==> src/rtl/serial_and16_if.sv <==
`default_nettype none
// ============================================================================
//  Module      : serial_and16_if
//  Description : Operand/result handshake bundle for serial_and16.
//                master = producer/consumer side, slave = serial_and16.
//                in_valid/in_ready/in0/in1 : operand handshake
//                out_valid/out_ready/out   : result handshake
//                busy                      : operation in flight
//  Revision    : 1.0 - initial release
// ============================================================================
interface serial_and16_if #(
    parameter int WIDTH = 16
);
    logic             in_valid;
    logic             in_ready;
    logic [WIDTH-1:0] in0;
    logic [WIDTH-1:0] in1;
    logic             out_valid;
    logic             out_ready;
    logic [WIDTH-1:0] out;
    logic             busy;

    modport master (
        output in_valid, in0, in1, out_ready,
        input  in_ready, out_valid, out, busy
    );

    modport slave (
        input  in_valid, in0, in1, out_ready,
        output in_ready, out_valid, out, busy
    );
endinterface
`default_nettype wire

==> src/rtl/serial_and16.sv <==
`default_nettype none
// ============================================================================
//  Module      : serial_and16
//  Description : Bit-serial bitwise AND of two WIDTH-bit operands. One 1-bit
//                AND gate processes one bit per clock, LSB first; the result
//                is presented over a valid/ready handshake.
//  Ports       : clk   - sole clock, rising edge
//                reset - asynchronous, active-high
//                bus   - serial_and16_if.slave (operand/result handshakes,
//                        busy status)
//  Revision    : 1.0 - initial release
// ============================================================================
module serial_and16 #(
    parameter int WIDTH = 16
) (
    input  wire logic        clk,
    input  wire logic        reset,
    serial_and16_if.slave    bus
);

    localparam int            c_cnt_w = (WIDTH > 1) ? $clog2(WIDTH) : 1;
    localparam logic [c_cnt_w-1:0] c_last = c_cnt_w'(WIDTH - 1);

    typedef enum logic [1:0] {
        IDLE  = 2'd0,
        SHIFT = 2'd1,
        DONE  = 2'd2
    } state_t;

    state_t               r_state;
    state_t               w_state_next;
    logic [WIDTH-1:0]     r_a;
    logic [WIDTH-1:0]     r_b;
    logic [WIDTH-1:0]     r_r;
    logic [WIDTH-1:0]     r_out;
    logic [c_cnt_w-1:0]   r_cnt;
    wire logic            w_bit;
    logic [WIDTH-1:0]     w_r_next;
    logic                 w_last;

    // The single AND gate of the datapath.
    and u_and (w_bit, r_a[0], r_b[0]);

    // Result bits enter at the MSB and migrate down, so after WIDTH shifts
    // the LSB of the operands lands in bit 0.
    assign w_r_next = {w_bit, r_r[WIDTH-1:1]};
    assign w_last   = (r_cnt == c_last);

    // ------------------------------------------------------------------
    // FSM state register
    // ------------------------------------------------------------------
    always_ff @(posedge clk or posedge reset) begin
        if (reset) begin
            r_state <= IDLE;
        end else begin
            r_state <= w_state_next;
        end
    end

    // ------------------------------------------------------------------
    // FSM next-state logic
    // ------------------------------------------------------------------
    always_comb begin
        w_state_next = r_state;
        case (r_state)
            IDLE:    if (bus.in_valid)  w_state_next = SHIFT;
            SHIFT:   if (w_last)        w_state_next = DONE;
            DONE:    if (bus.out_ready) w_state_next = IDLE;
            default:                    w_state_next = IDLE;
        endcase
    end

    // ------------------------------------------------------------------
    // Datapath: operand shift registers, accumulator, counter, result
    // ------------------------------------------------------------------
    always_ff @(posedge clk or posedge reset) begin
        if (reset) begin
            r_a   <= '0;
            r_b   <= '0;
            r_r   <= '0;
            r_cnt <= '0;
            r_out <= '0;
        end else begin
            case (r_state)
                IDLE: begin
                    if (bus.in_valid) begin
                        r_a   <= bus.in0;
                        r_b   <= bus.in1;
                        r_r   <= '0;
                        r_cnt <= '0;
                    end
                end
                SHIFT: begin
                    r_r <= w_r_next;
                    r_a <= r_a >> 1;
                    r_b <= r_b >> 1;
                    // Counter parks at the last value; only acceptance clears it.
                    if (w_last) begin
                        r_out <= w_r_next;
                    end else begin
                        r_cnt <= r_cnt + c_cnt_w'(1);
                    end
                end
                default: begin
                end
            endcase
        end
    end

    // All outputs come from registers or state decode only.
    assign bus.in_ready  = (r_state == IDLE);
    assign bus.out_valid = (r_state == DONE);
    assign bus.busy      = (r_state != IDLE);
    assign bus.out       = r_out;

endmodule
`default_nettype wire

==> src/flat_wrapper.sv <==
// flat-port wrapper written by rule: the top's interface ports become plain ports
module serial_and16_flat 
#(
    parameter int WIDTH = 16
)
  (clk, reset, bus_in_valid, bus_in0, bus_in1, bus_out_ready, bus_in_ready, bus_out_valid, bus_out, bus_busy);
  serial_and16_if #(.WIDTH(WIDTH)) bus_i ();
  input  wire logic clk;
  input  wire logic reset;
  input wire logic [$bits(bus_i.in_valid)-1:0] bus_in_valid;
  input wire logic [$bits(bus_i.in0)-1:0] bus_in0;
  input wire logic [$bits(bus_i.in1)-1:0] bus_in1;
  input wire logic [$bits(bus_i.out_ready)-1:0] bus_out_ready;
  output wire logic [$bits(bus_i.in_ready)-1:0] bus_in_ready;
  output wire logic [$bits(bus_i.out_valid)-1:0] bus_out_valid;
  output wire logic [$bits(bus_i.out)-1:0] bus_out;
  output wire logic [$bits(bus_i.busy)-1:0] bus_busy;
  assign bus_i.in_valid = bus_in_valid;
  assign bus_i.in0 = bus_in0;
  assign bus_i.in1 = bus_in1;
  assign bus_i.out_ready = bus_out_ready;
  assign bus_in_ready = bus_i.in_ready;
  assign bus_out_valid = bus_i.out_valid;
  assign bus_out = bus_i.out;
  assign bus_busy = bus_i.busy;
  serial_and16 #(.WIDTH(WIDTH)) u_core (.clk(clk), .reset(reset), .bus(bus_i));
endmodule
==> config.mk <==
export PLATFORM = ihp-sg13g2
export DESIGN_NAME = serial_and16_flat
export DESIGN_NICKNAME = d
export VERILOG_FILES = /design/src/rtl/serial_and16_if.sv /design/src/rtl/serial_and16.sv /design/src/flat_wrapper.sv
export SDC_FILE = /design/constraint.sdc
export NUM_CORES = 1
export LEC_CHECK = 0
export ABC_AREA = 0
export BUFFER_PORTS_ARGS = -buffer_cell sg13g2_buf_2
export CORE_MARGIN = 20
export CORE_UTILIZATION = 35
export DETAILED_ROUTE_END_ITERATION = 10
export PLACE_DENSITY = 0.59
export SLEW_MARGIN = 20
export SYNTH_ARGS = -nofsm -noshare
export SYNTH_HDL_FRONTEND = slang
export SYNTH_SLANG_ARGS = --single-unit
==> constraint.sdc <==
create_clock -name clk -period 1.3 [get_ports clk]
set_input_delay 0.065 -clock clk [delete_from_list [all_inputs] [get_ports clk]]
set_output_delay 0.065 -clock clk [all_outputs]
set_load 0.03 [all_outputs]
==> ihp-sg13g2_excerpts/config.mk <==
# From ihp-sg13g2/config.mk (excerpt)
# A value set with ?= is a default, which the design's own settings replace.
export DONT_USE_CELLS += \
sg13g2_lgcp_1 \
sg13g2_sighold \
sg13g2_slgcp_1 \
sg13g2_dfrbp_2
export CORE_MARGIN ?= 17.5
export PLACE_DENSITY ?= 0.65
export MIN_ROUTING_LAYER    ?= Metal2
export MAX_ROUTING_LAYER    ?= Metal5
==> ihp-sg13g2_excerpts/tech.lef <==
# From ihp-sg13g2/lef/sg13g2_tech.lef (excerpt)
LAYER Metal2
  TYPE ROUTING ;
  DIRECTION VERTICAL ;
  PITCH 0.48 ;
  WIDTH 0.20 ;
END Metal2
LAYER Metal3
  TYPE ROUTING ;
  DIRECTION HORIZONTAL ;
  PITCH 0.42 ;
  WIDTH 0.20 ;
END Metal3
LAYER Metal4
  TYPE ROUTING ;
  DIRECTION VERTICAL ;
  PITCH 0.48 ;
  WIDTH 0.20 ;
END Metal4
LAYER Metal5
  TYPE ROUTING ;
  DIRECTION HORIZONTAL ;
  PITCH 0.42 ;
  WIDTH 0.20 ;
END Metal5
# From ihp-sg13g2/lef/sg13g2_stdcell.lef (excerpt)
SITE CoreSite
  CLASS CORE ;
  SIZE 0.48 BY 3.78 ;
END CoreSite
==> ihp-sg13g2_excerpts/setRC.tcl <==
# From ihp-sg13g2/setRC.tcl (excerpt)
# Resistance in kohm and capacitance in pF, per um of wire. Final timing uses extracted values instead.
set_layer_rc -layer Metal2 -resistance 2.53519E-03 -capacitance 1.69121E-04
set_layer_rc -layer Metal3 -resistance 1.54329E-03 -capacitance 1.82832E-04
set_layer_rc -layer Metal4 -resistance 6.31424E-04 -capacitance 1.66454E-04
set_layer_rc -layer Metal5 -resistance 6.84051E-04 -capacitance 8.57431E-05
set_wire_rc -signal -resistance 2.07259E-03 -capacitance 1.73072E-04
set_wire_rc -clock -resistance 2.48603E-03 -capacitance 1.44812E-04
==> ihp-sg13g2_excerpts/cells.lib <==
/* Parts of the Liberty data used for synthesis and timing (excerpt, values as in the source). It
   holds, for a selection of cell families, the type with the most total area after synthesis (run
   1). Some cells of the worst setup path after layout (run 1) are included. Delay tables are given
   for some arcs of that path, cut to the rows and columns near its slews and loads. The other
   tables are samples, cut to their first index points. Everything else is left out. */
/* ihp-sg13g2/lib/sg13g2_stdcell_typ_1p20V_25C.lib */
library (sg13g2_stdcell_typ_1p20V_25C) {
  delay_model : table_lookup;
  capacitive_load_unit (1,pf);
  leakage_power_unit : "1pW";
  time_unit : "1ns";
  voltage_unit : "1V";
  nom_temperature : 25;
  nom_voltage : 1.2;
  operating_conditions (sg13g2_stdcell_typ_1p20V_25C) {
    process : 1;
    temperature : 25;
    voltage : 1.2;
  }
  lu_table_template (TIMING_DELAY_7x7ds1) {
    variable_1 : input_net_transition;
    variable_2 : total_output_net_capacitance;
  }
  power_lut_template (passive_POWER_7x1ds1) {
    variable_1 : input_transition_time;
  }
  cell (sg13g2_a21o_1) {
    area : 12.7008;
    cell_leakage_power : 158.296;
    pin (X) {
      direction : "output";
      function : "((A1*A2)+B1)";
    }
    pin (A1) {
      direction : "input";
      capacitance : 0.00271758;
    }
    pin (A2) {
      direction : "input";
      capacitance : 0.00280734;
    }
    pin (B1) {
      direction : "input";
      capacitance : 0.00263163;
    }
  }
  cell (sg13g2_buf_1) {
    area : 7.2576;
    pin (X) {
      direction : "output";
      function : "A";
      timing () {
        related_pin : "A";
        timing_sense : positive_unate;
        timing_type : combinational;
        cell_fall (TIMING_DELAY_7x7ds1) {
          index_1 ("0.0186, 0.0966, 0.174");
          index_2 ("0.0234, 0.039, 0.0648");
          values ( \
            "0.107891, 0.142774, 0.200168", \
            "0.142136, 0.177085, 0.234525", \
            "0.163464, 0.198522, 0.256115" \
          );
        }
      }
    }
    pin (A) {
      direction : "input";
      capacitance : 0.00226339;
    }
  }
  cell (sg13g2_buf_2) {
    area : 9.072;
    pin (X) {
      direction : "output";
      function : "A";
      timing () {
        related_pin : "A";
        timing_sense : positive_unate;
        timing_type : combinational;
        cell_rise (TIMING_DELAY_7x7ds1) {
          index_1 ("0.3294, 0.6408");
          index_2 ("0.001, 0.0468, 0.078");
          values ( \
            "0.152792, 0.229717, 0.272788", \
            "0.200937, 0.287749, 0.330368" \
          );
        }
      }
    }
    pin (A) {
      direction : "input";
      capacitance : 0.00261926;
    }
  }
  cell (sg13g2_dfrbpq_1) {
    area : 48.9888;
    cell_leakage_power : 510.516;
    pin (Q) {
      direction : "output";
      function : "IQ";
      timing () {
        related_pin : "CLK";
        timing_sense : non_unate;
        timing_type : rising_edge;
        cell_fall (TIMING_DELAY_7x7ds1) {
          index_1 ("0.0186, 0.0966, 0.174");
          index_2 ("0.001, 0.0234");
          values ( \
            "0.154285, 0.209118", \
            "0.191894, 0.246853", \
            "0.217177, 0.272107" \
          );
        }
      }
    }
    pin (CLK) {
      direction : "input";
      capacitance : 0.00276968;
      internal_power () {
        rise_power (passive_POWER_7x1ds1) {
          index_1 ("0.0186, 0.0966");
          values ( \
            "0.0110468, 0.0106605" \
          );
        }
      }
    }
    pin (D) {
      direction : "input";
      capacitance : 0.00141962;
    }
    pin (RESET_B) {
      direction : "input";
      capacitance : 0.00508666;
    }
    ff (IQ,IQN) {
      clear : "RESET_B'";
      clocked_on : "CLK";
      next_state : "D";
    }
  }
  cell (sg13g2_mux2_1) {
    area : 18.144;
    cell_leakage_power : 246.339;
    pin (X) {
      direction : "output";
      function : "(!S*A0)+(S*A1)";
    }
    pin (A0) {
      direction : "input";
      capacitance : 0.00278055;
    }
    pin (A1) {
      direction : "input";
      capacitance : 0.00288461;
    }
    pin (S) {
      direction : "input";
      capacitance : 0.00505031;
    }
  }
  cell (sg13g2_nor2_1) {
    area : 7.2576;
    pin (Y) {
      direction : "output";
      function : "!(A+B)";
      timing () {
        related_pin : "B";
        timing_sense : negative_unate;
        timing_type : combinational;
        cell_rise (TIMING_DELAY_7x7ds1) {
          index_1 ("0.0186, 0.0966, 0.174");
          index_2 ("0.039, 0.0648");
          values ( \
            "0.257977, 0.406183", \
            "0.293381, 0.442158", \
            "0.327929, 0.476635" \
          );
        }
      }
    }
    pin (A) {
      direction : "input";
      capacitance : 0.00304068;
    }
    pin (B) {
      direction : "input";
      capacitance : 0.00291906;
    }
  }
}
# The excerpt's cells in the synthesized netlist (run 1)
# synth_cell_usage
cell	n	total_area_um2
dfrbpq_1	69	3380.2
mux2_1	77	1397.1
a21o_1	16	203.2
buf_1	6	43.5
buf_2	4	36.3
nor2_1	3	21.8
types not in the excerpt (18)	50	484.3
all cells	225	5566.5

# Cell delays on the worst setup path of the routed design (run 1)
# Extracted parasitics: loads include the wires, and delays are computed at the effective capacitance, not at the whole load.
# layout_launch
kind	register to output
launch_clock_arrival_ns	0.3269
# layout_path_arcs
cell	arc	edges	input_wire_delay_ns	input_slew_ns	fanout	load_pF	cell_delay_ns	t_out_ns
dfrbpq_1	CLK->Q	rise->fall	0.0000	0.0330	2	0.0065	0.1746	0.5015
buf_1	A->X	fall->fall	0.0001	0.0292	7	0.0256	0.1173	0.6189
nor2_1	B->Y	fall->rise	0.0001	0.0852	8	0.0391	0.2884	0.9074
buf_2	A->X	rise->rise	0.0010	0.3304	1	0.0344	0.2086	1.1171
# layout_capture
arrival_ns	1.1176
required_ns	1.2350
slack_ns	0.1174

==> summary.txt, run 1 <==
Place
  • Placed inst area: 6160 µm²
  • # port buffers: 54
  • GPL Wtd Cong: 0.500
  • DP HPWL: between 6000 and 7000 µm

Global routing
  • Grt ovf: 0
  • Initial antenna violation count: 0
  • Total GRT Usage: 4.85%
  • First-pass GRT wire length: 14900 µm
  • Largest net degree at the start of global routing: 17
  • Vias in the first global route: 2260

Logic synthesis
  • Synthesized-area fraction occupied by xor and xnor cells: 0.261%
  • Syn Nets: around 260
  • Post-synthesis compound-gate area fraction: between 5 and 6%
  • Yosys cell types: 24
  • Simple-gate share of the synthesized area: 6.16%
  • Synth Warn #: 1
  • Seq cells post-synth: between 60 and 70
  • Post-synthesis mux area share: 25.1%
  • Largest family of logic cells by synthesized area: multiplexers
  • Syn avg cell area: roughly 25 µm²
  • Seq/Total Area, Yosys: between 60% and 70%
  • Post-Syn Area: 5570 µm²
  • Post-Synthesis Cells: 225

Die
  • Die width: 166 µm
  • IO Pins: 55
  • Initial Utilization: 36.6%
  • Row cnt: 32
  • Core area: between 15000 and 20000 µm²
  • Die footprint: 27600 µm²
  • DIE HEIGHT: 166 µm
  • Tap Count: 0

STA
  • Final Hold Vio Count: 0
  • Max-slew headroom: around 87%
  • Max-fanout violation count: 1
  • Clock Skews: 0.00436 ns
  • Worst-margin pin slew: around 0.33 ns
  • Sum of negative setup slack: 0 ns
  • Final setup fails: 0
  • Fmax: 0.846 GHz
  • Final Max Slew Viols: 0
  • Min Tclk post-route: between 1 and 1.5 ns
  • RSZ-0062 raised after global routing: false
  • Crit share post-route: 91.0%

Worst setup path
  • CP arrival: 1.12 ns
  • Worst setup path class: reg2out
  • Crit Path Max Fanout: 8
  • Setup crit start kind: flop
  • CP Data Required Time: between 1 and 1.5 ns
  • Reg2reg path depth: 4
  • Reg-to-reg slack, setup: roughly 0.13 ns
  • Critical R2R Launch: u_core.r_state[0]$_DFFE_PP0P_
  • CP Capture Type: output port
  • R2R Path End: u_core.r_a[4]$_DFFE_PP0P_

Cells and area
  • Layout Nets: between 300 and 400
  • Layout cell share with drive strength beyond 1: 22.7%
  • Commonest non-fill, non-tap cell in the layout: mux2_1
  • Synth-to-Final Area Change: 24.6%
  • Most frequent cells in the layout: 77 x mux2_1, 69 x dfrbpq_1, 59 x buf_2, 24 x buf_1, 20 x dlygate4sd3_1
  • Post-layout instance area: 6940 µm²
  • Number of diodes: 0
  • Fin util: 45.6%

Power and ir drop
  • Lkg Pwr: 564 nW
  • Pwr/cell area: about 1200 nW/µm²
  • Maximum vdd ir drop: between 10 and 15 mV

CTS
  • TritonCTS Buffers: 17
  • Clock Path Buffers: 2
  • Clk sinks: 69
  • CTS clk-pin slew, worst paths: 0.03 ns
  • CTS tree: done
  • Clock insertion delay at the later pin of the skew report: 0.33 ns
  • CTS H-tree lvls: 4
  • Clk root buf: buf_4

Hold path
  • Hold_sp: bus_in0[5]
  • WHS Endpoint: u_core.r_a[5]$_DFFE_PP0P_
  • Hold path cells: 3
  • Worst hold path type: in2reg

Outcome
  • Status: complete, but fails checks
  • Failing checks: max-fanout violations

Route
  • DR WL/cell: 27.1 µm
  • DRT iter0 DRCs: 53
  • Routed WL: 9330 µm
  • Routed Antenna Nets: 0
  • DRT Pass-1 Iters: 2
  • Via count: 1960
  • Vias/cell: 5.70
  • DR DRC count: 0

Run
  • Max Cap Viol: 0
## worst max-delay path by stage
stage	end	start
CTS	u_core.r_b[8]$_DFFE_PP0P_	u_core.r_state[0]$_DFFE_PP0P_
detailed placement	u_core.r_b[6]$_DFFE_PP0P_	u_core.r_state[0]$_DFFE_PP0P_
floorplan	u_core.bus.out[0]$_DFFE_PP0P_	u_core.r_state[1]$_DFFE_PP0P_
global route	u_core.r_r[4]$_DFFE_PP0P_	u_core.r_state[0]$_DFFE_PP0P_
global placement	u_core.r_b[7]$_DFFE_PP0P_	u_core.r_state[0]$_DFFE_PP0P_
finish	bus_in_ready	u_core.r_state[1]$_DFFE_PP0P_
## through the flow
| stage | worst slack [ns] | instances | hold slack, ns | total power, W |
|---|---|---|---|---|
| final | 0.117 | 344 | 0.0150 | 0.00815 |
| after global routing | 0.0123 | 344 | 0.0000109 | 0.00857 |
| after CTS | 0.0788 | 340 | 0.000299 | 0.00824 |
| after detailed placement | 0.0985 | 296 | 0.254 | 0.00663 |
| after global placement | 0.132 | 296 | 0.257 | 0.00659 |
| after floorplan | 0.206 | 225 | 0.144 | 0.00611 |
## where the power goes
part           internal, W  total (W)  switching (W)
clock             0.000951    0.00155       0.000596
sequential         0.00414    0.00446       0.000322
combinational      0.00128    0.00214       0.000866
## cell type report
type                    instances  area (µm²)
clock buffers                  17         392
fillers                       881        8270
repair buffers                103        1040
inverters                       5        29.0
flip-flops and latches         69        3380
multi-input cells             139        2040
clock inverters                11        59.9
## flip-flops by register name (all words and copies together) (netlist names)
name,count
u_core.r_r,15
u_core.r_b,16
u_core.r_cnt,4
u_core.bus.out,16
u_core.r_a,16
u_core.r_state,2
## cells in the mapped netlist
cell type / instances / area share [%]
or3_1: 1 / 0.23
nor2b_1: 2 / 0.33
nor3_1: 1 / 0.16
or2_1: 1 / 0.16
a21o_1: 16 / 3.7
xnor2_1: 1 / 0.26
nand2_1: 6 / 0.78
mux2_1: 77 / 25
buf_2: 4 / 0.65
o21ai_1: 4 / 0.65
or4_1: 1 / 0.26
buf_1: 6 / 0.78
dfrbpq_1: 69 / 61
nand3_1: 1 / 0.16
inv_1: 5 / 0.49
nand2b_1: 3 / 0.49
buf_8: 1 / 0.42
nor2_1: 3 / 0.39
buf_4: 1 / 0.26
a221oi_1: 1 / 0.26
and2_1: 15 / 2.4
and3_1: 2 / 0.46
nor3_2: 1 / 0.29
a22oi_1: 3 / 0.58
## critical path: stages, from the launching register on
cell	delay, ns
dfrbpq_1	0.17
buf_1	0.12
nor2_1	0.29
buf_2	0.21
## repair_timing
action,in CTS,in global routing
setup buffers,0,0
hold buffers,16,4
gates resized for setup,0,1
endpoints found under the hold margin,18,4
setup endpoints to repair,0,5
## metal layers
layer | vias to the layer above | track usage (%) | routed length [µm]
Metal1 | 1080 | - | -
Metal2 | 878 | 11.8 | 5020
Metal3 | 2 | 8.01 | 4300
Metal4 | 0 | 0 | 6
Metal5 | - | 0 | 0
## cells by family after synthesis
| family | count (synthesis) |
|---|---|
| AOI/OAI and AO/OA | 24 |
| DFF | 69 |
| muxes | 77 |
| buffers and inverters | 17 |
| xor gates and xnor gates | 1 |
| and+or+nand+nor | 37 |
No activity file was read; power rests on OpenSTA's default activity.
==> inputs of run 2 (changes only) <==
--- a/config.mk
+++ b/config.mk
@@ -6,11 +6,11 @@
 export NUM_CORES = 1
 export LEC_CHECK = 0
 export ABC_AREA = 0
-export BUFFER_PORTS_ARGS = -buffer_cell sg13g2_buf_2
+export BUFFER_PORTS_ARGS = -buffer_cell sg13g2_buf_4
 export CORE_MARGIN = 20
 export CORE_UTILIZATION = 35
 export DETAILED_ROUTE_END_ITERATION = 10
-export PLACE_DENSITY = 0.59
+export PLACE_DENSITY = 0.57
 export SLEW_MARGIN = 20
 export SYNTH_ARGS = -nofsm -noshare
 export SYNTH_HDL_FRONTEND = slang
==> constraint.sdc (replaced) <==
create_clock -name clk -period 1.35 [get_ports clk]
set_input_delay 0.0675 -clock clk [delete_from_list [all_inputs] [get_ports clk]]
set_output_delay 0.0675 -clock clk [all_outputs]
set_load 0.03 [all_outputs]
==> summary.txt, run 2 (same netlist as run 1, synthesis figures left out) <==
CTS
  • CTS tree: done (unchanged)
  • Clk root buf: buf_4 (unchanged)
  • Clock insertion delay at the later pin of the skew report: 0.33 ns (about the same)
  • CTS H-tree lvls: 4 (unchanged)
  • CTS clk-pin slew, worst paths: 0.03 ns (about the same)
  • Clk sinks: 69 (unchanged)
  • Clock Path Buffers: 2 (unchanged)
  • TritonCTS Buffers: 17 (unchanged)
  • Post-CTS Setup Inserts: 0 (unchanged)

Place
  • Placed inst area: 6450 µm² (was 6160 µm²)
  • DP HPWL: 6860 µm (was 6760 µm)
  • # port buffers: 54 (unchanged)
  • GPL Wtd Cong: 0.502 (was 0.500)

Die
  • Initial Utilization: 36.6% (unchanged)
  • Die footprint: 27600 µm² (unchanged)
  • Die width: 166 µm (unchanged)
  • Core area: 15200 µm² (unchanged)
  • DIE HEIGHT: 166 µm (unchanged)
  • Row cnt: 32 (unchanged)
  • IO Pins: 55 (unchanged)
  • Tap Count: 0 (unchanged)

Worst setup path
  • Most Frequent Cell on Critical Path: mux2_1
  • CP Data Required Time: 1.57 ns (was 1.24 ns)
  • Setup crit start kind: flop (unchanged)
  • Crit path max-delay cell type: dfrbpq_1 (was nor2_1)
  • Ordered list of cells on the worst path: nand2b_1, buf_2, buf_1, mux2_1, mux2_1 (was buf_1, nor2_1, buf_2)
  • Worst setup path class: reg2reg (was reg2out)
  • Max incr delay on CP: 0.26 ns (was 0.29 ns)
  • Crit Path Max Fanout: 8 (unchanged)
  • CP arrival: 1.41 ns (was 1.12 ns)
  • CP Capture Type: flop (was output port)

Route
  • Via count: 1891 (was 1960)
  • Routed WL: 9170 µm (was 9330 µm)
  • Vias/cell: 5.61 (was 5.70)
  • DRT iter0 DRCs: 45 (was 53)
  • DR WL/cell: 27.2 µm (was 27.1 µm)
  • DRT Pass-1 Iters: 4 (was 2)
  • Routed Antenna Nets: 0 (unchanged)
  • DR DRC count: 0 (unchanged)

STA
  • Sum of negative setup slack: 0 ns (unchanged)
  • RSZ-0062 raised after global routing: false (unchanged)
  • Worst-margin pin slew: 0.238 ns (was 0.330 ns)
  • Fmax: 0.834 GHz
  • Clock Skews: 0.00439 ns (was 0.00436 ns)
  • Final Hold Vio Count: 0 (unchanged)
  • Hold Worst Slack: 0.0280 ns (was 0.0150 ns)
  • Max-fanout violation count: 1 (unchanged)
  • Max-slew headroom: 90.5% (was 86.8%)
  • Crit share post-route: 88.8%
  • Final Max Slew Viols: 0 (unchanged)
  • Min Tclk post-route: 1.20 ns
  • Final setup fails: 0 (unchanged)

Hold path
  • Worst hold path type: in2reg (unchanged)

Global routing
  • First-pass GRT wire length: 14800 µm (was 14900 µm)
  • Grt ovf: 0 (unchanged)
  • Vias in the first global route: 2226 (was 2260)
  • Initial antenna violation count: 0 (unchanged)
  • Largest net degree at the start of global routing: 17 (unchanged)
  • Total GRT Usage: 4.84% (was 4.85%)

Cells and area
  • Synth-to-Final Area Change: 27.9% (was 24.6%)
  • Commonest non-fill, non-tap cell in the layout: mux2_1 (unchanged)
  • Number of diodes: 0 (unchanged)
  • Most frequent cells in the layout: 77 x mux2_1, 69 x dfrbpq_1, 55 x buf_4, 26 x buf_1 (was 77 x mux2_1, 69 x dfrbpq_1, 59 x buf_2, 24 x buf_1, 20 x dlygate4sd3_1)
  • Layout Nets: 364 (was 371)
  • Layout cell share with drive strength beyond 1: 22.8% (was 22.7%)
  • Post-layout instance area: 7120 µm² (was 6940 µm²)

Outcome
  • Failing checks: max-fanout violations (unchanged)
  • Status: complete, but fails checks (unchanged)

Power and ir drop
  • Pwr/cell area: 1120 nW/µm² (was 1180 nW/µm²)
  • Maximum vdd ir drop: 8.45 mV (was 13.3 mV)
  • Lkg Pwr: 561 nW (was 564 nW)

Run
  • Max Cap Viol: 0 (unchanged)
[run 2: cell types whose count changed in the layout (fill, tap and decap cells not counted)]
| cell | change |
|---|---|
| buf_2 | -56 |
| dlygate4sd3_1 | -7 |
| buf_1 | +2 |
| nor2_1 | -1 |
| nor2_2 | +1 |
| buf_4 | +54 |
[run 2: final timing paths]
check / start / to / slack, ns / cells after the start
max: u_core.r_state[1]$_DFFE_PP0P_ / u_core.r_b[2]$_DFFE_PP0P_ / 0.15 / 5
min: bus_in0[6] / u_core.r_a[6]$_DFFE_PP0P_ / 0.03 / 3
max reg2reg: u_core.r_state[1]$_DFFE_PP0P_ / u_core.r_b[2]$_DFFE_PP0P_ / 0.15 / 5
min reg2reg: u_core.r_r[1]$_DFFE_PP0P_ / u_core.r_r[1]$_DFFE_PP0P_ / 0.31 / 1
max in group asynchronous: reset / u_core.bus.out[4]$_DFFE_PP0P_ / 0.52 / 5
min in group asynchronous: reset / u_core.r_b[1]$_DFFE_PP0P_ / 0.39 / 3
[run 2: final cells by class]
cell class / count / area, µm²
clock inverter: 11 / 59.9
sequential: 69 / 3380
inverter: 5 / 29.0
fill: 861 / 8090
multi-input combinational: 139 / 2040
clock buffer: 17 / 392
timing repair buffer: 96 / 1210
[run 2: critical path, delay by kind of cell (launching register included)]
family                 cells  cell delay (ns)
buffers and inverters      2             0.36
muxes                      2             0.34
and+or+nand+nor            1             0.12
DFF                        1             0.26
[run 2: routing by layer]
metal / vias up / global-route usage [%] / wire length, µm
Metal1: 1067 / - / -
Metal2: 818 / 11.9 / 5020
Metal3: 6 / 7.87 / 4110
Metal4: 0 / 0 / 42
Metal5: - / 0 / 0
[run 2: what timing repair did]
action                                  in CTS  in global routing
endpoints found under the setup margin       0                  1
endpoints found under the hold margin        6                  7
hold buffers                                 6                  7
resized for setup                            0                  1
[run 2: per-stage QoR]
| stage | setup slack [ns] | util, % | std cells | total power [W] |
|---|---|---|---|---|
| final | 0.152 | 46.8 | 337 | 0.00794 |
| after CTS | 0.0820 | 46.0 | 330 | 0.00802 |
| after detailed placement | 0.168 | 42.4 | 296 | 0.00650 |
| after floorplan | 0.256 | - | 225 | 0.00588 |
| after global routing | 0.0880 | 46.8 | 337 | 0.00835 |
| after global placement | 0.181 | 42.4 | 296 | 0.00647 |
[run 2: report_power, final]
| group | internal, W | switching (W) |
|---|---|---|
| clock | 0.000916 | 0.000561 |
| sequential | 0.00399 | 0.000326 |
| combinational | 0.00132 | 0.000828 |
==> inputs of run 3 (changes only) <==
--- a/config.mk
+++ b/config.mk
@@ -10,7 +10,9 @@
 export CORE_MARGIN = 20
 export CORE_UTILIZATION = 35
 export DETAILED_ROUTE_END_ITERATION = 10
+export HOLD_SLACK_MARGIN = 0.05
 export PLACE_DENSITY = 0.57
+export RECOVER_POWER = 100
 export SLEW_MARGIN = 20
 export SYNTH_ARGS = -nofsm -noshare
 export SYNTH_HDL_FRONTEND = slang
==> summary.txt, run 3 (same netlist as run 1, synthesis figures left out) <==
STA
  • Worst-margin pin slew: 0.241 ns (was 0.238 ns)
  • Final setup fails: 0 (unchanged)
  • Sum of negative setup slack: 0 ns (unchanged)
  • Min Tclk post-route: 1.20 ns (about the same)
  • Max-fanout violation count: 1 (unchanged)
  • Clock Skews: 0.00512 ns (was 0.00439 ns)
  • RSZ-0062 raised after global routing: false (unchanged)
  • Crit share post-route: 88.6% (was 88.8%)
  • Fmax: 0.836 GHz (was 0.834 GHz)
  • Max-slew headroom: 90.4% (was 90.5%)
  • Final Hold Vio Count: 0 (unchanged)
  • Final worst slack: 0.154 ns (was 0.152 ns)
  • Final Max Slew Viols: 0 (unchanged)

Worst setup path
  • Critical R2R Launch: u_core.r_state[1]$_DFFE_PP0P_ (unchanged)
  • Crit path buffers/inverters: 2 (unchanged)
  • CP Capture Type: flop (unchanged)
  • Ordered list of cells on the worst path: nand2b_1, buf_2, buf_1, mux2_1, mux2_1 (unchanged)
  • Crit Path Max Fanout: 8 (unchanged)
  • Setup crit start kind: flop (unchanged)
  • Worst setup path class: reg2reg (unchanged)
  • Crit path max-delay cell type: dfrbpq_1 (unchanged)
  • CP arrival: 1.41 ns (about the same)
  • Max incr delay on CP: 0.26 ns (about the same)
  • CP delay by family, top: buffers and inverters (unchanged)
  • Most Frequent Cell on Critical Path: mux2_1 (unchanged)
  • CP Data Required Time: 1.57 ns (about the same)
  • CP startpoint: u_core.r_state[1]$_DFFE_PP0P_ (unchanged)

Route
  • DRT iter0 DRCs: 44 (was 45)
  • DRT Pass-1 Iters: 3 (was 4)
  • Routed Antenna Nets: 0 (unchanged)
  • DR DRC count: 0 (unchanged)
  • Via count: 1970 (was 1891)
  • Routed WL: 9390 µm (was 9170 µm)
  • DR WL/cell: 26.1 µm (was 27.2 µm)
  • Vias/cell: 5.47 (was 5.61)

Global routing
  • Grt ovf: 0 (unchanged)
  • Largest net degree at the start of global routing: 17 (unchanged)
  • Total GRT Usage: 4.95% (was 4.84%)
  • Vias in the first global route: 2346 (was 2226)
  • First-pass GRT wire length: 15300 µm (was 14800 µm)
  • Initial antenna violation count: 0 (unchanged)

Cells and area
  • Number of diodes: 0 (unchanged)
  • Filler Cell Count: 855 (was 861)
  • Layout cell share with drive strength beyond 1: 15.3% (was 22.8%)
  • Commonest non-fill, non-tap cell in the layout: mux2_1 (unchanged)
  • Most frequent cells in the layout: 77 x mux2_1, 69 x dfrbpq_1, 46 x buf_1, 36 x buf_4, 36 x dlygate4sd3_1 (was 77 x mux2_1, 69 x dfrbpq_1, 55 x buf_4, 26 x buf_1)
  • Layout Nets: 387 (was 364)
  • Synth-to-Final Area Change: 32.2% (was 27.9%)

Place
  • GPL Wtd Cong: 0.502 (unchanged)
  • Dpl ws: 0.168 ns (unchanged)
  • DP HPWL: 6860 µm (unchanged)
  • # port buffers: 54 (unchanged)

Power and ir drop
  • Pint: 0.00616 W (was 0.00623 W)
  • Maximum vdd ir drop: 8.77 mV (was 8.45 mV)
  • Sw frac: 21.8% (was 21.6%)
  • Pwr/cell area: 1070 nW/µm² (was 1120 nW/µm²)
  • Net Switching: 0.00172 W (about the same)
  • Part of the power in the clock network: 18.8% (was 18.6%)
  • Reg power frac: 54.7% (was 54.3%)
  • Lkg Pwr: 548 nW (was 561 nW)
  • Comb pwr share: 26.5% (was 27.1%)

Hold path
  • Hold_sp: bus_in_valid (was bus_in0[6])
  • Worst hold path type: in2reg (unchanged)

Die
  • Tap Count: 0 (unchanged)
  • Initial Utilization: 36.6% (unchanged)
  • Row cnt: 32 (unchanged)
  • IO Pins: 55 (unchanged)
  • Die width: 166 µm (unchanged)
  • DIE HEIGHT: 166 µm (unchanged)
  • Core area: 15200 µm² (unchanged)
  • Die footprint: 27600 µm² (unchanged)

CTS
  • CTS clk-pin slew, worst paths: 0.03 ns (about the same)
  • CTS H-tree lvls: 4 (unchanged)
  • Clk root buf: buf_4 (unchanged)
  • Post-CTS Setup Inserts: 0 (unchanged)
  • Clock Path Buffers: 2 (unchanged)
  • Clock insertion delay at the later pin of the skew report: 0.33 ns (about the same)
  • TritonCTS Buffers: 17 (unchanged)
  • CTS tree: done (unchanged)
  • Clk sinks: 69 (unchanged)

Outcome
  • Status: complete, but fails checks (unchanged)
  • Failing checks: max-fanout violations (unchanged)

Run
  • Max Cap Viol: 0 (unchanged)
==> run 3: final cells by class <==
cell class	count	area, µm²	area share [%]
timing repair buffer	119	1450	19.8
multi-input combinational	139	2040	27.8
sequential	69	3380	45.9
clock inverter	11	59.9	0.814
inverter	5	27.2	0.370
clock buffer	17	392	5.33
==> run 3: final timing paths <==
kind	to	slack, ns	cells past startpoint
worst max-delay path	u_core.r_b[2]$_DFFE_PP0P_	0.15	5
worst min-delay path	u_core.r_cnt[3]$_DFFE_PP0P_	0.31	3
worst max register to register	u_core.r_b[2]$_DFFE_PP0P_	0.15	5
worst min register to register	u_core.r_r[1]$_DFFE_PP0P_	0.31	1
max in group asynchronous	u_core.bus.out[4]$_DFFE_PP0P_	0.24	5
min in group asynchronous	u_core.r_b[1]$_DFFE_PP0P_	0.61	3
==> run 3: what timing repair did <==
item	in CTS	in global routing
endpoints found under the hold margin	41	0
hold buffers	36	0
gates resized for setup	0	1
endpoints found under the setup margin	0	1
==> run 3: layer usage <==
metal / track usage [%] / routed length [µm] / part of all wire, %
Metal2: 12.4 / 5180 / 55
Metal4: 0 / 35 / 0.37
Metal5: 0 / 0 / 0
Metal3: 7.93 / 4180 / 44
==> run 3: power by group through the flow <==
| stage | combinational, W | sequential [W] | clock, W |
|---|---|---|---|
| after floorplan | 0.00151 | 0.00437 | 0 |
| after global placement | 0.00212 | 0.00435 | 0 |
| after detailed placement | 0.00215 | 0.00435 | 0 |
| after CTS | 0.00223 | 0.00433 | 0.00151 |
| after global routing | 0.00229 | 0.00438 | 0.00160 |
| final | 0.00209 | 0.00431 | 0.00148 |
==> run 3: per-stage QoR <==
stage	std cells	cell area (µm²)	total power [W]	utilization (%)	hold slack [ns]
floorplan	225	5570	0.00588	-	0.146
global placement	296	6450	0.00647	42.4	0.257
detailed placement	296	6450	0.00650	42.4	0.265
CTS	360	7490	0.00808	49.2	0.301
global route	360	7360	0.00827	48.4	0.284
finish	360	7360	0.00787	48.4	0.308
==> run 3: worst min-delay path, delay by kind of cell <==
kind                   cells  cell delay [ns]
buffers and inverters      2             0.46
AOI/OAI and AO/OA          1             0.07
